--- src/rtl/dma_engineer_if.sv ---
// Purpose: bundles the weight-fetch request channel, the returned-word stream and the memory read port.
// Latency: none, wiring only.
// Backpressure: none on the word stream; the memory read port is throttled by mem_rd_rdy.
//
// Signals:
//   dma_engineer_req / _start_addr / _length  request from the layer controller
//   dma_engineer_ack                          one-cycle accept pulse
//   dma_engineer_dout / _dout_en / _dout_eop  returned words, last-word marker
//   mem_rd_en / _addr / _rdy                  read issue to memory
//   mem_rd_dout / _dout_en                    in-order read data from memory
// Modports: slave = the DMA responder, master = requester plus memory.
interface dma_engineer_if #(
  parameter int ADDR_WIDTH = 27,
  parameter int LEN_WIDTH  = 27,
  parameter int DATA_WIDTH = 16
);
  logic                  dma_engineer_req;
  logic [ADDR_WIDTH-1:0] dma_engineer_start_addr;
  logic [LEN_WIDTH-1:0]  dma_engineer_length;
  logic                  dma_engineer_ack;
  logic [DATA_WIDTH-1:0] dma_engineer_dout;
  logic                  dma_engineer_dout_en;
  logic                  dma_engineer_dout_eop;
  logic                  mem_rd_en;
  logic [ADDR_WIDTH-1:0] mem_rd_addr;
  logic                  mem_rd_rdy;
  logic [DATA_WIDTH-1:0] mem_rd_dout;
  logic                  mem_rd_dout_en;

  modport slave (
    input  dma_engineer_req, dma_engineer_start_addr, dma_engineer_length,
    input  mem_rd_rdy, mem_rd_dout, mem_rd_dout_en,
    output dma_engineer_ack, dma_engineer_dout, dma_engineer_dout_en, dma_engineer_dout_eop,
    output mem_rd_en, mem_rd_addr
  );

  modport master (
    output dma_engineer_req, dma_engineer_start_addr, dma_engineer_length,
    output mem_rd_rdy, mem_rd_dout, mem_rd_dout_en,
    input  dma_engineer_ack, dma_engineer_dout, dma_engineer_dout_en, dma_engineer_dout_eop,
    input  mem_rd_en, mem_rd_addr
  );
endinterface

--- src/rtl/dma_engineer.sv ---
// Purpose: weight-fetch responder; turns one {addr,len} request into pipelined memory reads and a word stream.
// Latency: ack 1 cycle after req; first read in the ack cycle; each memory return appears on dout 1 cycle later.
// Backpressure: none on dout; reads stall on mem_rd_rdy=0 or when MAX_OUTSTANDING reads are in flight.
//
// Ports:
//   i_clk, i_rst  clock and synchronous active-high reset
//   io_bus        dma_engineer_if.slave: request channel, word stream, memory read port
module dma_engineer #(
  parameter int ADDR_WIDTH      = 27,
  parameter int LEN_WIDTH       = 27,
  parameter int DATA_WIDTH      = 16,
  parameter int MAX_OUTSTANDING = 8,
  parameter int OCNT_WIDTH      = 4
) (
  input  logic           i_clk,
  input  logic           i_rst,
  dma_engineer_if.slave  io_bus
);

  typedef enum logic {S_IDLE, S_BUSY} state_t;

  localparam logic [OCNT_WIDTH-1:0] LP_MAX_OCNT = OCNT_WIDTH'(MAX_OUTSTANDING);

  state_t                r_state;
  state_t                w_state_nxt;
  logic [ADDR_WIDTH-1:0] r_addr;
  logic [LEN_WIDTH-1:0]  r_len;
  logic [LEN_WIDTH-1:0]  r_issue_cnt;
  logic [LEN_WIDTH-1:0]  r_recv_cnt;
  logic [OCNT_WIDTH-1:0] r_ocnt;
  logic                  r_ack;
  logic [DATA_WIDTH-1:0] r_dout;
  logic                  r_dout_en;
  logic                  r_dout_eop;

  logic                  w_start;
  logic                  w_rd_en;
  logic                  w_accept;
  logic                  w_ret;
  logic                  w_last;
  logic [ADDR_WIDTH-1:0] w_rd_addr;

  always_ff @(posedge i_clk) begin
    if (i_rst) begin
      r_state <= S_IDLE;
    end else begin
      r_state <= w_state_nxt;
    end
  end

  // Returns are only honoured in BUSY with reads in flight; anything else is a
  // stale return from before a reset and is dropped.
  always_comb begin
    w_state_nxt = r_state;
    w_start     = 1'b0;
    w_rd_en     = 1'b0;
    w_accept    = 1'b0;
    w_ret       = 1'b0;
    // Counters are LEN_WIDTH wide so the full 2^27-1 length never overflows;
    // the address sum truncates, wrapping modulo 2^ADDR_WIDTH.
    w_rd_addr   = r_addr + ADDR_WIDTH'(r_issue_cnt);
    w_last      = (r_recv_cnt == (r_len - LEN_WIDTH'(1)));
    case (r_state)
      S_IDLE: begin
        w_start = io_bus.dma_engineer_req;
        if (w_start && (io_bus.dma_engineer_length != '0)) begin
          w_state_nxt = S_BUSY;
        end
      end
      S_BUSY: begin
        w_rd_en  = (r_issue_cnt < r_len) && (r_ocnt < LP_MAX_OCNT);
        w_accept = w_rd_en && io_bus.mem_rd_rdy;
        w_ret    = io_bus.mem_rd_dout_en && (r_ocnt != '0);
        if (w_ret && w_last) begin
          w_state_nxt = S_IDLE;
        end
      end
      default: w_state_nxt = S_IDLE;
    endcase
  end

  always_ff @(posedge i_clk) begin
    if (i_rst) begin
      r_addr      <= '0;
      r_len       <= '0;
      r_issue_cnt <= '0;
      r_recv_cnt  <= '0;
      r_ocnt      <= '0;
      r_ack       <= 1'b0;
      r_dout      <= '0;
      r_dout_en   <= 1'b0;
      r_dout_eop  <= 1'b0;
    end else begin
      r_ack <= w_start;
      if (w_start) begin
        r_addr      <= io_bus.dma_engineer_start_addr;
        r_len       <= io_bus.dma_engineer_length;
        r_issue_cnt <= '0;
        r_recv_cnt  <= '0;
      end else begin
        if (w_accept) r_issue_cnt <= r_issue_cnt + LEN_WIDTH'(1);
        if (w_ret)    r_recv_cnt  <= r_recv_cnt + LEN_WIDTH'(1);
      end
      // A same-cycle accept and return cancel out.
      case ({w_accept, w_ret})
        2'b10:   r_ocnt <= r_ocnt + OCNT_WIDTH'(1);
        2'b01:   r_ocnt <= r_ocnt - OCNT_WIDTH'(1);
        default: r_ocnt <= r_ocnt;
      endcase
      r_dout_en  <= w_ret;
      r_dout_eop <= w_ret && w_last;
      if (w_ret) r_dout <= io_bus.mem_rd_dout;
    end
  end

  assign io_bus.dma_engineer_ack      = r_ack;
  assign io_bus.dma_engineer_dout     = r_dout;
  assign io_bus.dma_engineer_dout_en  = r_dout_en;
  assign io_bus.dma_engineer_dout_eop = r_dout_eop;
  assign io_bus.mem_rd_en             = w_rd_en;
  assign io_bus.mem_rd_addr           = w_rd_addr;

endmodule

--- src/flat_wrapper.sv ---
// flat-port wrapper written by rule: the top's interface ports become plain ports
module dma_engineer_flat 
#(
  parameter int ADDR_WIDTH      = 27,
  parameter int LEN_WIDTH       = 27,
  parameter int DATA_WIDTH      = 16,
  parameter int MAX_OUTSTANDING = 8,
  parameter int OCNT_WIDTH      = 4
)
  (i_clk, i_rst, io_bus_dma_engineer_req, io_bus_dma_engineer_start_addr, io_bus_dma_engineer_length, io_bus_mem_rd_rdy, io_bus_mem_rd_dout, io_bus_mem_rd_dout_en, io_bus_dma_engineer_ack, io_bus_dma_engineer_dout, io_bus_dma_engineer_dout_en, io_bus_dma_engineer_dout_eop, io_bus_mem_rd_en, io_bus_mem_rd_addr);
  dma_engineer_if #(.ADDR_WIDTH(ADDR_WIDTH), .LEN_WIDTH(LEN_WIDTH), .DATA_WIDTH(DATA_WIDTH)) io_bus_i ();
  input  logic i_clk;
  input  logic i_rst;
  input wire logic [$bits(io_bus_i.dma_engineer_req)-1:0] io_bus_dma_engineer_req;
  input wire logic [$bits(io_bus_i.dma_engineer_start_addr)-1:0] io_bus_dma_engineer_start_addr;
  input wire logic [$bits(io_bus_i.dma_engineer_length)-1:0] io_bus_dma_engineer_length;
  input wire logic [$bits(io_bus_i.mem_rd_rdy)-1:0] io_bus_mem_rd_rdy;
  input wire logic [$bits(io_bus_i.mem_rd_dout)-1:0] io_bus_mem_rd_dout;
  input wire logic [$bits(io_bus_i.mem_rd_dout_en)-1:0] io_bus_mem_rd_dout_en;
  output wire logic [$bits(io_bus_i.dma_engineer_ack)-1:0] io_bus_dma_engineer_ack;
  output wire logic [$bits(io_bus_i.dma_engineer_dout)-1:0] io_bus_dma_engineer_dout;
  output wire logic [$bits(io_bus_i.dma_engineer_dout_en)-1:0] io_bus_dma_engineer_dout_en;
  output wire logic [$bits(io_bus_i.dma_engineer_dout_eop)-1:0] io_bus_dma_engineer_dout_eop;
  output wire logic [$bits(io_bus_i.mem_rd_en)-1:0] io_bus_mem_rd_en;
  output wire logic [$bits(io_bus_i.mem_rd_addr)-1:0] io_bus_mem_rd_addr;
  assign io_bus_i.dma_engineer_req = io_bus_dma_engineer_req;
  assign io_bus_i.dma_engineer_start_addr = io_bus_dma_engineer_start_addr;
  assign io_bus_i.dma_engineer_length = io_bus_dma_engineer_length;
  assign io_bus_i.mem_rd_rdy = io_bus_mem_rd_rdy;
  assign io_bus_i.mem_rd_dout = io_bus_mem_rd_dout;
  assign io_bus_i.mem_rd_dout_en = io_bus_mem_rd_dout_en;
  assign io_bus_dma_engineer_ack = io_bus_i.dma_engineer_ack;
  assign io_bus_dma_engineer_dout = io_bus_i.dma_engineer_dout;
  assign io_bus_dma_engineer_dout_en = io_bus_i.dma_engineer_dout_en;
  assign io_bus_dma_engineer_dout_eop = io_bus_i.dma_engineer_dout_eop;
  assign io_bus_mem_rd_en = io_bus_i.mem_rd_en;
  assign io_bus_mem_rd_addr = io_bus_i.mem_rd_addr;
  dma_engineer #(.ADDR_WIDTH(ADDR_WIDTH), .LEN_WIDTH(LEN_WIDTH), .DATA_WIDTH(DATA_WIDTH), .MAX_OUTSTANDING(MAX_OUTSTANDING), .OCNT_WIDTH(OCNT_WIDTH)) u_core (.i_clk(i_clk), .i_rst(i_rst), .io_bus(io_bus_i));
endmodule
--- config.mk ---
export PLATFORM = ihp-sg13g2
export DESIGN_NAME = dma_engineer_flat
export DESIGN_NICKNAME = d
export VERILOG_FILES = /design/src/rtl/dma_engineer_if.sv /design/src/rtl/dma_engineer.sv /design/src/flat_wrapper.sv
export SDC_FILE = /design/constraint.sdc
export NUM_CORES = 1
export LEC_CHECK = 0
export BUFFER_PORTS_ARGS = -buffer_cell sg13g2_buf_2
export CAP_MARGIN = 15
export CORE_ASPECT_RATIO = 1.2
export CORE_MARGIN = 17
export CORE_UTILIZATION = 30
export DETAILED_ROUTE_END_ITERATION = 8
export SETUP_SLACK_MARGIN = 0.05
export SLEW_MARGIN = 40
export SYNTH_ARGS = -nofsm -noshare
export SYNTH_HDL_FRONTEND = slang
export SYNTH_SLANG_ARGS = --single-unit
--- constraint.sdc ---
create_clock -name i_clk -period 2.8 [get_ports i_clk]
set_input_delay 0.14 -clock i_clk [delete_from_list [all_inputs] [get_ports i_clk]]
set_output_delay 0.14 -clock i_clk [all_outputs]
set_load 0.1 [all_outputs]
==> out/metrics.csv, run 1 <==
metric,value,unit
status,finished with violations,
violations,max-fanout violations,
final_nets,1556,
synth_cell_types,32,
synth_most_common_cell,dfrbpq_1,
n_antenna_cell,0,
dp_worst_setup_slack,0.226,ns
io_pins,122,
io_buffers,121,
grt_pass1_vias,8562,
clockBufferDepth,3,
min_period_over_period,94.4,%
metal2_length,20200,um
register_area,6480,um2
worstSetupEndpointType,primary output,
synthTopCellsByArea,"dfrbpq_1 (41%), xnor2_1 (6.6%), a22oi_1 (4.9%)",
path_clk_slew,0.03,ns
period_minus_slack,2.64,ns
gr-max-usage-layer,Metal2,
drt_iter0_drc,517,
grt_use_metal2,17.8,%
fanout_violations,1,
synthCells,1094,
timing.final.ws_setup,0.157,ns
synth_area_per_cell,14.5,um2
cts_buffers,49,
seq_area_frac_synth,40.9,%
wl_metal3,14900,um
cts_root_buf,buf_8,
p_leak,2080,nW
synth_common_cells,"dfrbpq_1 (132), inv_1 (97), nor2_1 (96)",
finalWirelength,36400,um
ys_ff_latch,132,
maxCapViolCount,0,
rsz0062_at_grt,true,
cts_sinks,132,
cp.required,2.66,ns
gp_congestion,0.527,
ir_drop,29.9,mV
cp.arrival,2.50,ns
start_util,30.3,%
hpwlAfterDp,27500,um
slew_headroom,80.2,%
insertion_delay,0.37,ns
path_max_fanout,7,
gr-total-overflow,0,
cts.htree.levels,5,
grt_use_metal3,10.3,%
fin_skew,0.00729,ns
syn2layout_area_growth,31.6,%
groute.usage.overall,6.88,%
antenna_found_initial,0,
multi_input_area,8090,um2
finalSetupViolations,0,
finalHoldViolations,0,
wl_per_cell,24.5,um
wl_metal4,1250,um
dieArea,69500,um2
grt_first_pass_wirelength,56200,um
slew_viol_final,0,
power_density,271,nW/um2
drt-pass1-iter-count,4,
synth_top_area_share,40.9,%
synth_area_leader_cell,dfrbpq_1,
drt-vias-per-instance,5.71,
route.vias.total,8467,
ant_nets,0,
grt_max_degree,17,
tightest_slew,0.498,ns
grt_util_metal4,0.149,%
min-delay-path-class,primary input to flop,
max_freq,378,MHz
synth_area,15800,um2
drive_above_1_share,13.8,%
hold_slack,0.0492,ns
coreArea,52200,um2
fill_cells,3305,
synthFlopType,dfrbpq_1,
cts_tree,built,
die_h,285,um
worstSetupPathType,flop to primary output,
dieWidth,244,um
ys_warn_count,1,
rows,66,
worst_setup_path_start_kind,flop,
drc_errors,0,
tap_cells,0,
## critical path: stages (launching register included)
cell      delay [ns]
dfrbpq_2        0.22
a22oi_1         0.09
a221oi_1        0.08
buf_2           0.11
o21ai_1         0.18
or4_1           0.13
and4_1          0.17
a21o_1          0.13
a221oi_1        0.08
buf_2           0.11
o21ai_1         0.15
a221oi_1        0.14
nor4_2          0.20
xnor2_1         0.21
buf_16          0.14
## layout make-up
class,count,area share (%)
clock buffer,49,7.23
clock inverter,4,0.105
inverter,97,2.54
multi-input combinational,764,38.9
sequential,132,31.1
tie,132,4.60
timing repair buffer,305,15.5
## report_power, final
part	total [mW]	internal [mW]	switching [mW]
Clock	2.42	1.70	0.721
Combinational	0.548	0.225	0.323
Sequential	2.68	2.63	0.0515
## placed cells by master, fill, tap and decap left out, types with 31 or more instances in the layout
cell / count
a21oi_1: 55
a22oi_1: 71
and2_1: 31
buf_1: 105
buf_2: 120
buf_8: 39
dfrbpq_1: 125
dlygate4sd3_1: 71
inv_1: 101
nand2_1: 79
nand3_1: 37
nor2_1: 94
o21ai_1: 43
tiehi: 132
xnor2_1: 72
xor2_1: 43
## path summary, 6_finish.rpt
| path | cells after the start | slack, ns | to | startpoint |
|---|---|---|---|---|
| worst max-delay path | 14 | 0.16 | io_bus_mem_rd_addr[21] | u_core.r_issue_cnt[2] |
| worst min register to register | 2 | 0.30 | u_core.io_bus.dma_engineer_dout[7] | u_core.io_bus.dma_engineer_dout[7] |
| worst max register to register | 11 | 0.35 | u_core.r_recv_cnt[26] | u_core.r_ocnt[3] |
| worst min-delay path | 4 | 0.05 | u_core.r_state | io_bus_dma_engineer_req |
## per-stage QoR
stage,area (um2),util [%],total power [mW],TNS [ns],instances
final,20800,39.9,5.65,0,1483
after global routing,20800,39.9,5.84,-0.0629,1483
after CTS,20600,39.4,5.67,0,1467
after detailed placement,17600,33.8,3.17,0,1316
after global placement,17600,33.8,3.16,0,1316
after floorplan,16800,-,3.03,0,1225
## layer usage
layer / share of wire, % / vias to the layer above
Metal1: - / 4444
Metal2: 56 / 3805
Metal3: 41 / 218
Metal4: 3.4 / 0
Metal5: 0 / -
## kinds of logic (layout without fill, tap and decap cells)
family	Yosys count	count (layout)	share of synthesized area, %
simple gates	442	442	25.7
buf+inv	197	455	8.52
compound gates	190	190	12.3
flops	132	132	40.9
xor+xnor	115	115	10.6
mux	17	17	1.95
other cells	1	132	0.0459
## state kept, by name, indices dropped and copies added (netlist names)
name	cells
u_core.io_bus.dma_engineer_ack	1
u_core.io_bus.dma_engineer_dout_eop	1
u_core.io_bus.dma_engineer_dout_en	1
u_core.r_recv_cnt	27
u_core.r_issue_cnt	27
u_core.io_bus.dma_engineer_dout	16
u_core.r_len	27
u_core.r_ocnt	4
u_core.r_state	1
u_core.r_addr	27
## repair_timing
| item | in CTS | in global routing |
|---|---|---|
| hold buffers | 71 | 0 |
| pin swaps | 7 | 26 |
| endpoints found under the hold margin | 71 | 0 |
| setup buffers | 27 | 19 |
| endpoints found under the setup margin | 10 | 15 |
| resized for setup | 4 | 25 |
No activity file was read; power rests on OpenSTA's default activity.
==> run 2: changes to the inputs <==
==> constraint.sdc (replaced) <==
create_clock -name i_clk -period 2.8 [get_ports i_clk]
set_input_delay 0.56 -clock i_clk [delete_from_list [all_inputs] [get_ports i_clk]]
set_output_delay 0.56 -clock i_clk [all_outputs]
set_load 0.1 [all_outputs]
==> run 2 against run 1 <==
Sequential share of layout area rose by 1.1 points. Register-to-register slack improved by 0.04 ns. Critical endpoint unchanged. Critical path type unchanged. Global-route usage is 0.38 points lower. Routed wire length decreased by 6.3%. The run ends with max-fanout violations, negative setup slack unresolved. Sequential power about the same.
==> out/metrics.csv, run 2 (synthesized netlist as in run 1, its figures left out) <==
metric,value,unit,change
status,finished with violations,,unchanged
violations,"max-fanout violations, negative setup slack",,was max-fanout violations
die_h,285,um,unchanged
fin_area,20200,um2,was 20800 um2
timing.hold.worst_endpoint,u_core.io_bus.dma_engineer_dout[1],,was u_core.r_state
hpwlAfterDp,26400,um,was 27500 um
dieArea,69500,um2,unchanged
min_period_over_period,111,%,was 94.4%
timing.final.ws_setup,-0.313,ns,was 0.157 ns
cp.required,2.24,ns,was 2.66 ns
slew_viol_final,0,,unchanged
hold_slack,0.299,ns,was 0.0492 ns
total_power,5.60,mW,was 5.65 mW
insertion_delay,0.37,ns,about the same
dieWidth,244,um,unchanged
cts_root_buf,buf_8,,unchanged
cpMaxStageDelayCell,dfrbpq_1,,was dfrbpq_2
final_common_cell,tiehi,,unchanged
netSwitchingPower,1.07,mW,was 1.10 mW
wl_metal4,678,um,was 1250 um
slew_headroom,78.0,%,was 80.2%
drive_above_1_share,16.3,%,was 13.8%
ir_drop,7.11,mV,was 29.9 mV
worstPathCellList,or2_2 > buf_2 > and4_1 > a221oi_1 > nand3b_1 > buf_2 > buf_1 > nand4_1 > a221oi_1 > nand3b_1 > a22oi_1 > nor4_2 > xnor2_1 > buf_16,,was a22oi_1 > a221oi_1 > buf_2 > o21ai_1 > or4_1 > and4_1 > a21o_1 > a221oi_1 > buf_2 > o21ai_1 > a221oi_1 > nor4_2 > xnor2_1 > buf_16
finalSetupViolations,11,,was 0
p_comb_share,9.1,%,was 9.7%
ant_nets,0,,unchanged
route.vias.total,7951,,was 8467
layout_common_cells,"tiehi (132), buf_2 (121), dfrbpq_1 (118)",,"was tiehi (132), dfrbpq_1 (125), buf_2 (120)"
worstSetupEndpointType,primary output,,unchanged
cts.htree.levels,5,,unchanged
drc_errors,0,,unchanged
groute.usage.overall,6.50,%,was 6.88%
maxCapViolCount,0,,unchanged
period_minus_slack,3.11,ns,was 2.64 ns
cts_sinks,132,,unchanged
worst_setup_path_start_kind,flop,,unchanged
worstReg2RegEnd,u_core.r_issue_cnt[18],,was u_core.r_recv_cnt[26]
tightest_slew,0.552,ns,was 0.498 ns
cts_buffers,49,,unchanged
path_max_fanout,6,,was 7
max_freq,321,MHz,was 378 MHz
worstSetupPathType,flop to primary output,,unchanged
p_clk_share,43.0,%,was 42.8%
io_buffers,121,,unchanged
grt_max_degree,17,,unchanged
cts.hold.buffers_added,0,,was 71
syn2layout_area_growth,27.5,%,was 31.6%
gr-total-overflow,0,,unchanged
final_nets,1493,,was 1556
min-delay-path-class,flop to flop,,was primary input to flop
path_clk_slew,0.02,ns,was 0.03 ns
fin_skew,0.00698,ns,was 0.00729 ns
drt-vias-per-instance,5.60,,was 5.71
p_leak,2100,nW,was 2080 nW
drt-pass1-iter-count,5,,was 4
coreArea,52200,um2,unchanged
antenna_found_initial,0,,unchanged
wl_metal3,14400,um,was 14900 um
grt_pass1_vias,8187,,was 8562
rr_startpoint,u_core.r_issue_cnt[19],,was u_core.r_ocnt[3]
clockBufferDepth,3,,unchanged
fanout_violations,1,,unchanged
holdPathStages,2,,was 4
power_density,278,nW/um2,was 271 nW/um2
switching_share,19.2,%,was 19.4%
max_stage_delay,0.22,ns,about the same
utilization,38.6,%,was 39.9%
cts_tree,built,,unchanged
start_util,30.3,%,unchanged
worstHoldStart,u_core.io_bus.dma_engineer_dout[1],,was io_bus_dma_engineer_req
setup_tns,-2.09,ns,was 0 ns
rsz0062_at_grt,true,,unchanged
gp_congestion,0.534,,was 0.527
metal2_length,19000,um,was 20200 um
io_pins,122,,unchanged
finalHoldViolations,0,,unchanged
grt_first_pass_wirelength,53100,um,was 56200 um
drt_iter0_drc,355,,was 517
pwr-share-seq,47.9,%,was 47.5%
tap_cells,0,,unchanged
cp.arrival,2.55,ns,was 2.50 ns
rrSetupSlack,0.39,ns,was 0.35 ns
dpl-instance-area,18100,um2,was 17600 um2
finalWirelength,34100,um,was 36400 um
wl_per_cell,24.0,um,was 24.5 um
rows,66,,unchanged
reg2regPathDepth,12,,was 11
p_int,4.52,mW,was 4.55 mW
n_antenna_cell,0,,unchanged
-- run 2: cell type report --
cell class | instances | area, um2
inverter | 97 | 528
multi-input combinational | 764 | 8150
tie | 132 | 958
fill | 3351 | 32000
clock inverter | 4 | 21.8
timing repair buffer | 242 | 2510
sequential | 132 | 6490
clock buffer | 49 | 1500
-- run 2: power groups by stage --
stage               clock (mW)  sequential (mW)  combinational, mW
floorplan                    0             2.69              0.339
global placement             0             2.70              0.485
detailed placement           0             2.70              0.492
CTS                       2.45             2.68              0.499
global route              2.54             2.69              0.554
finish                    2.41             2.68              0.507
-- run 2: worst max-delay path by stage --
stage	depth (start not counted)	startpoint	end	slack, ns
2_1_floorplan	13	u_core.r_issue_cnt[10]	io_bus_mem_rd_addr[21]	-0.15
3_3_place_gp	12	u_core.r_issue_cnt[1]	io_bus_mem_rd_addr[21]	0.05
3_5_place_dp	13	u_core.r_addr[0]	io_bus_mem_rd_addr[10]	-0.04
4_1_cts	14	u_core.r_addr[10]	io_bus_mem_rd_addr[21]	-0.26
5_1_grt	15	u_core.r_addr[10]	io_bus_mem_rd_addr[24]	-0.55
6_report	14	u_core.r_addr[7]	io_bus_mem_rd_addr[21]	-0.31
-- run 2: worst max-delay path: cells and delay by family, from the launching register on --
| family | cells | cell delay (ns) |
|---|---|---|
| compound gates | 3 | 0.50 |
| xor+xnor | 1 | 0.20 |
| buf+inv | 4 | 0.42 |
| flops | 1 | 0.22 |
| simple gates | 6 | 0.85 |
-- run 2: per-layer routing --
| layer | global-route usage (%) | part of all wire [%] |
|---|---|---|
| Metal2 | 16.5 | 56 |
| Metal3 | 10.1 | 42 |
| Metal4 | 0.0248 | 2.0 |
| Metal5 | 0 | 0 |
-- run 2: repair_timing --
item                                    in CTS  in global routing
endpoints found under the setup margin      16                 17
pin swaps                                   34                 38
gates resized for setup                     32                 18
gates cloned                                 0                  0
setup buffers                               37                 17
-- run 2: stage by stage --
step | std cells | setup WS, ns
6_report | 1420 | -0.313
5_1_grt | 1420 | -0.551
4_1_cts | 1410 | -0.256
3_5_place_dp | 1322 | -0.0394
3_3_place_gp | 1322 | 0.0497
2_1_floorplan | 1225 | -0.146
==> run 3: changes to the inputs <==
- ABC_AREA: default -> 1
==> run 3 against run 2 <==
The flow still finishes with violations (max-fanout violations, negative setup slack). Worst setup slack got worse by 0.12 ns. Combinational power grew 20%. First-iteration DRC count increased by 8.2%. Sequential cell count unchanged. Global-route usage shrank 0.11 points. Core utilization increased by 2.9 points. Sequential power barely moved. Synthesized cell count up 1.6%. Non-clock buffer count up 55. Final cell count up 9.9%. Fmax is 3.8% lower. Largest cell class unchanged. Largest power group unchanged. Highest routed layer is now Metal5.
==> out/metrics.csv, run 3 <==
metric,value,unit,change
cts_sinks,132,,unchanged
utilization,41.5,%,was 38.6%
cts_root_buf,buf_8,,unchanged
groute.usage.overall,6.39,%,was 6.50%
antenna_found_initial,0,,unchanged
min-delay-path-class,flop to flop,,unchanged
final_common_cell,nand2_1,,was tiehi
synthCells,1112,,was 1094
worst_setup_path_start_kind,flop,,unchanged
synth_cell_types,29,,was 32
die_h,275,um,was 285 um
clockBufferDepth,3,,unchanged
dp_worst_setup_slack,-0.118,ns,was -0.0394 ns
p_leak,1840,nW,was 2100 nW
drive_above_1_share,16.7,%,was 16.3%
synth_area_leader_cell,dfrbpq_1,,unchanged
ir_drop,5.34,mV,was 7.11 mV
fanout_violations,1,,unchanged
rsz0062_at_grt,true,,unchanged
syn2layout_area_growth,36.5,%,was 27.5%
route.vias.total,8041,,was 7951
synth_top_area_share,44.5,%,was 40.9%
synth_most_common_cell,nand2_1,,was dfrbpq_1
synth_common_cells,"nand2_1 (240), inv_1 (171), dfrbpq_1 (132)",,"was dfrbpq_1 (132), inv_1 (97), nor2_1 (96)"
holdPathStages,2,,unchanged
coreArea,47800,um2,was 52200 um2
wl_metal4,873,um,was 678 um
io_pins,122,,unchanged
ys_warn_count,1,,unchanged
fin_area,19800,um2,was 20200 um2
finalHoldViolations,0,,unchanged
max_freq,309,MHz,was 321 MHz
fin_skew,0.0188,ns,was 0.00698 ns
worstSetupPathType,flop to primary output,,unchanged
ys_ff_latch,132,,unchanged
min_period_over_period,116,%,was 111%
drc_errors,0,,unchanged
dieArea,64600,um2,was 69500 um2
tightest_slew,0.393,ns,was 0.552 ns
grt_pass1_vias,8010,,was 8187
period_minus_slack,3.24,ns,was 3.11 ns
hpwlAfterDp,25100,um,was 26400 um
n_antenna_cell,0,,unchanged
cp.arrival,2.68,ns,was 2.55 ns
worstReg2RegEnd,u_core.r_issue_cnt[26],,was u_core.r_issue_cnt[18]
wl_metal3,13000,um,was 14400 um
rows,63,,was 66
grt_max_degree,17,,unchanged
seq_area_frac_synth,44.5,%,was 40.9%
violations,"max-fanout violations, negative setup slack",,unchanged
routed.top_layer,Metal5,,was Metal4
power_density,287,nW/um2,was 278 nW/um2
tap_cells,0,,unchanged
dieWidth,235,um,was 244 um
ant_nets,0,,unchanged
wl_per_cell,20.4,um,was 24.0 um
cts.hold.buffers_added,0,,unchanged
path_max_fanout,2,,was 6
status,finished with violations,,unchanged
worstSetupEndpointType,primary output,,unchanged
dpl-instance-area,17500,um2,was 18100 um2
metal2_length,18000,um,was 19000 um
dp_cells,1450,,was 1322
start_util,30.4,%,was 30.3%
insertion_delay,0.38,ns,was 0.37 ns
slew_headroom,84.3,%,was 78.0%
timing.final.ws_setup,-0.436,ns,was -0.313 ns
io_buffers,121,,unchanged
final_nets,1633,,was 1493
layout_common_cells,"nand2_1 (206), inv_1 (173), buf_1 (163)",,"was tiehi (132), buf_2 (121), dfrbpq_1 (118)"
synth_area_per_cell,13.1,um2,was 14.5 um2
cts_tree,built,,unchanged
cts.htree.levels,5,,unchanged
finalWirelength,31900,um,was 34100 um
drt_iter0_drc,384,,was 355
cts_buffers,49,,unchanged
gp_congestion,0.498,,was 0.534
timing.hold.worst_endpoint,u_core.io_bus.dma_engineer_dout[10],,was u_core.io_bus.dma_engineer_dout[1]
drt-vias-per-instance,5.15,,was 5.60
worstHoldStart,u_core.io_bus.dma_engineer_dout[10],,was u_core.io_bus.dma_engineer_dout[1]
reg2regPathDepth,26,,was 12
gr-total-overflow,0,,unchanged
grt_first_pass_wirelength,49000,um,was 53100 um
finalNonFillerCells,1561,,was 1420
rr_startpoint,u_core.r_issue_cnt[0],,was u_core.r_issue_cnt[19]
synthTopCellsByArea,"dfrbpq_1 (44%), nand2_1 (12%), inv_1 (6.4%)",,"was dfrbpq_1 (41%), xnor2_1 (6.6%), a22oi_1 (4.9%)"
finalSetupViolations,11,,unchanged
synthFlopType,dfrbpq_1,,unchanged
path_clk_slew,0.02,ns,about the same
drt-pass1-iter-count,5,,unchanged
rrSetupSlack,0.06,ns,was 0.39 ns
maxCapViolCount,0,,unchanged
cp.required,2.24,ns,about the same
slew_viol_final,0,,unchanged
synth_area,14500,um2,was 15800 um2
[run 3: cell count changes after synthesis, sizes merged, moves of 19 or more]
cell   delta
a22oi    -57
and2     -29
buf      -67
inv      +79
nand2   +162
nor2     +31
nor3     +39
o21ai    +44
or2      -19
xnor2    -20
xor2     -34
[run 3: layout make-up]
class / instances / area, um2
Fill cell: 3055 / 27900
Sequential cell: 132 / 6480
Multi-Input combinational cell: 770 / 7040
Timing Repair Buffer: 297 / 2860
Clock inverter: 4 / 21.8
Clock buffer: 50 / 1510
Inverter: 176 / 971
Tie cell: 132 / 958
[run 3: how the worst max path moves through the flow]
| stage | end | cells after the start | startpoint |
|---|---|---|---|
| floorplan | io_bus_mem_rd_addr[26] | 24 | u_core.r_issue_cnt[0] |
| global placement | io_bus_mem_rd_addr[26] | 25 | u_core.r_addr[0] |
| detailed placement | io_bus_mem_rd_addr[26] | 25 | u_core.r_addr[0] |
| CTS | io_bus_mem_rd_addr[26] | 25 | u_core.r_addr[0] |
| global route | io_bus_mem_rd_addr[26] | 25 | u_core.r_addr[0] |
| finish | io_bus_mem_rd_addr[26] | 25 | u_core.r_addr[0] |
[run 3: what timing repair did]
item,4_1_cts,5_1_grt
gates resized for setup,32,45
setup buffers,50,24
pin swaps,9,27
setup endpoints to repair,15,41
[run 3: per-layer routing]
| metal | vias up | GRT usage, % |
|---|---|---|
| Metal5 | - | 0 |
| Metal4 | 2 | 0.0857 |
| Metal3 | 155 | 9.75 |
| Metal2 | 3458 | 16.3 |
| Metal1 | 4426 | - |
[run 3: cells by family after synthesis]
kind of cell / count (synthesis) / share of synthesized area, %
and+or+nand+nor: 553 / 31.0
buffers and inverters: 209 / 8.31
AOI/OAI and AO/OA: 156 / 10.1
DFF: 132 / 44.5
xor gates and xnor gates: 61 / 6.09
other: 1 / 0.0499
[run 3: stage by stage]
step / power, mW / TNS, ns / hold WS, ns
after global placement: 3.27 / -0.247 / 0.275
after CTS: 5.71 / -3.95 / 0.285
after global routing: 5.89 / -7.75 / 0.296
after floorplan: 3.09 / -0.0987 / 0.285
after detailed placement: 3.28 / -0.565 / 0.278
final: 5.70 / -3.41 / 0.282
[run 3: worst max-delay path, stage by stage, from the launching register on]
cell      delay (ns)
dfrbpq_2        0.18
nand2_2         0.05
o21ai_1         0.10
nand2_1         0.07
nand2b_1        0.07
nand3_1         0.10
nand2b_1        0.07
nand3_1         0.10
nand2b_1        0.07
nand3_1         0.11
nand2_2         0.05
nand3_1         0.10
nand2_2         0.05
nand3_1         0.10
nand2_1         0.08
nand3_1         0.10
nand2_1         0.06
nand3_1         0.11
nand2_2         0.08
nand3_1         0.10
nand2_2         0.07
nand2_2         0.06
nand2_2         0.04
nand2_2         0.05
xnor2_1         0.17
buf_16          0.14
[run 3: report_power, final]
part	internal, mW	switching, mW
sequential	2.65	0.0312
clock	1.70	0.715
combinational	0.212	0.395
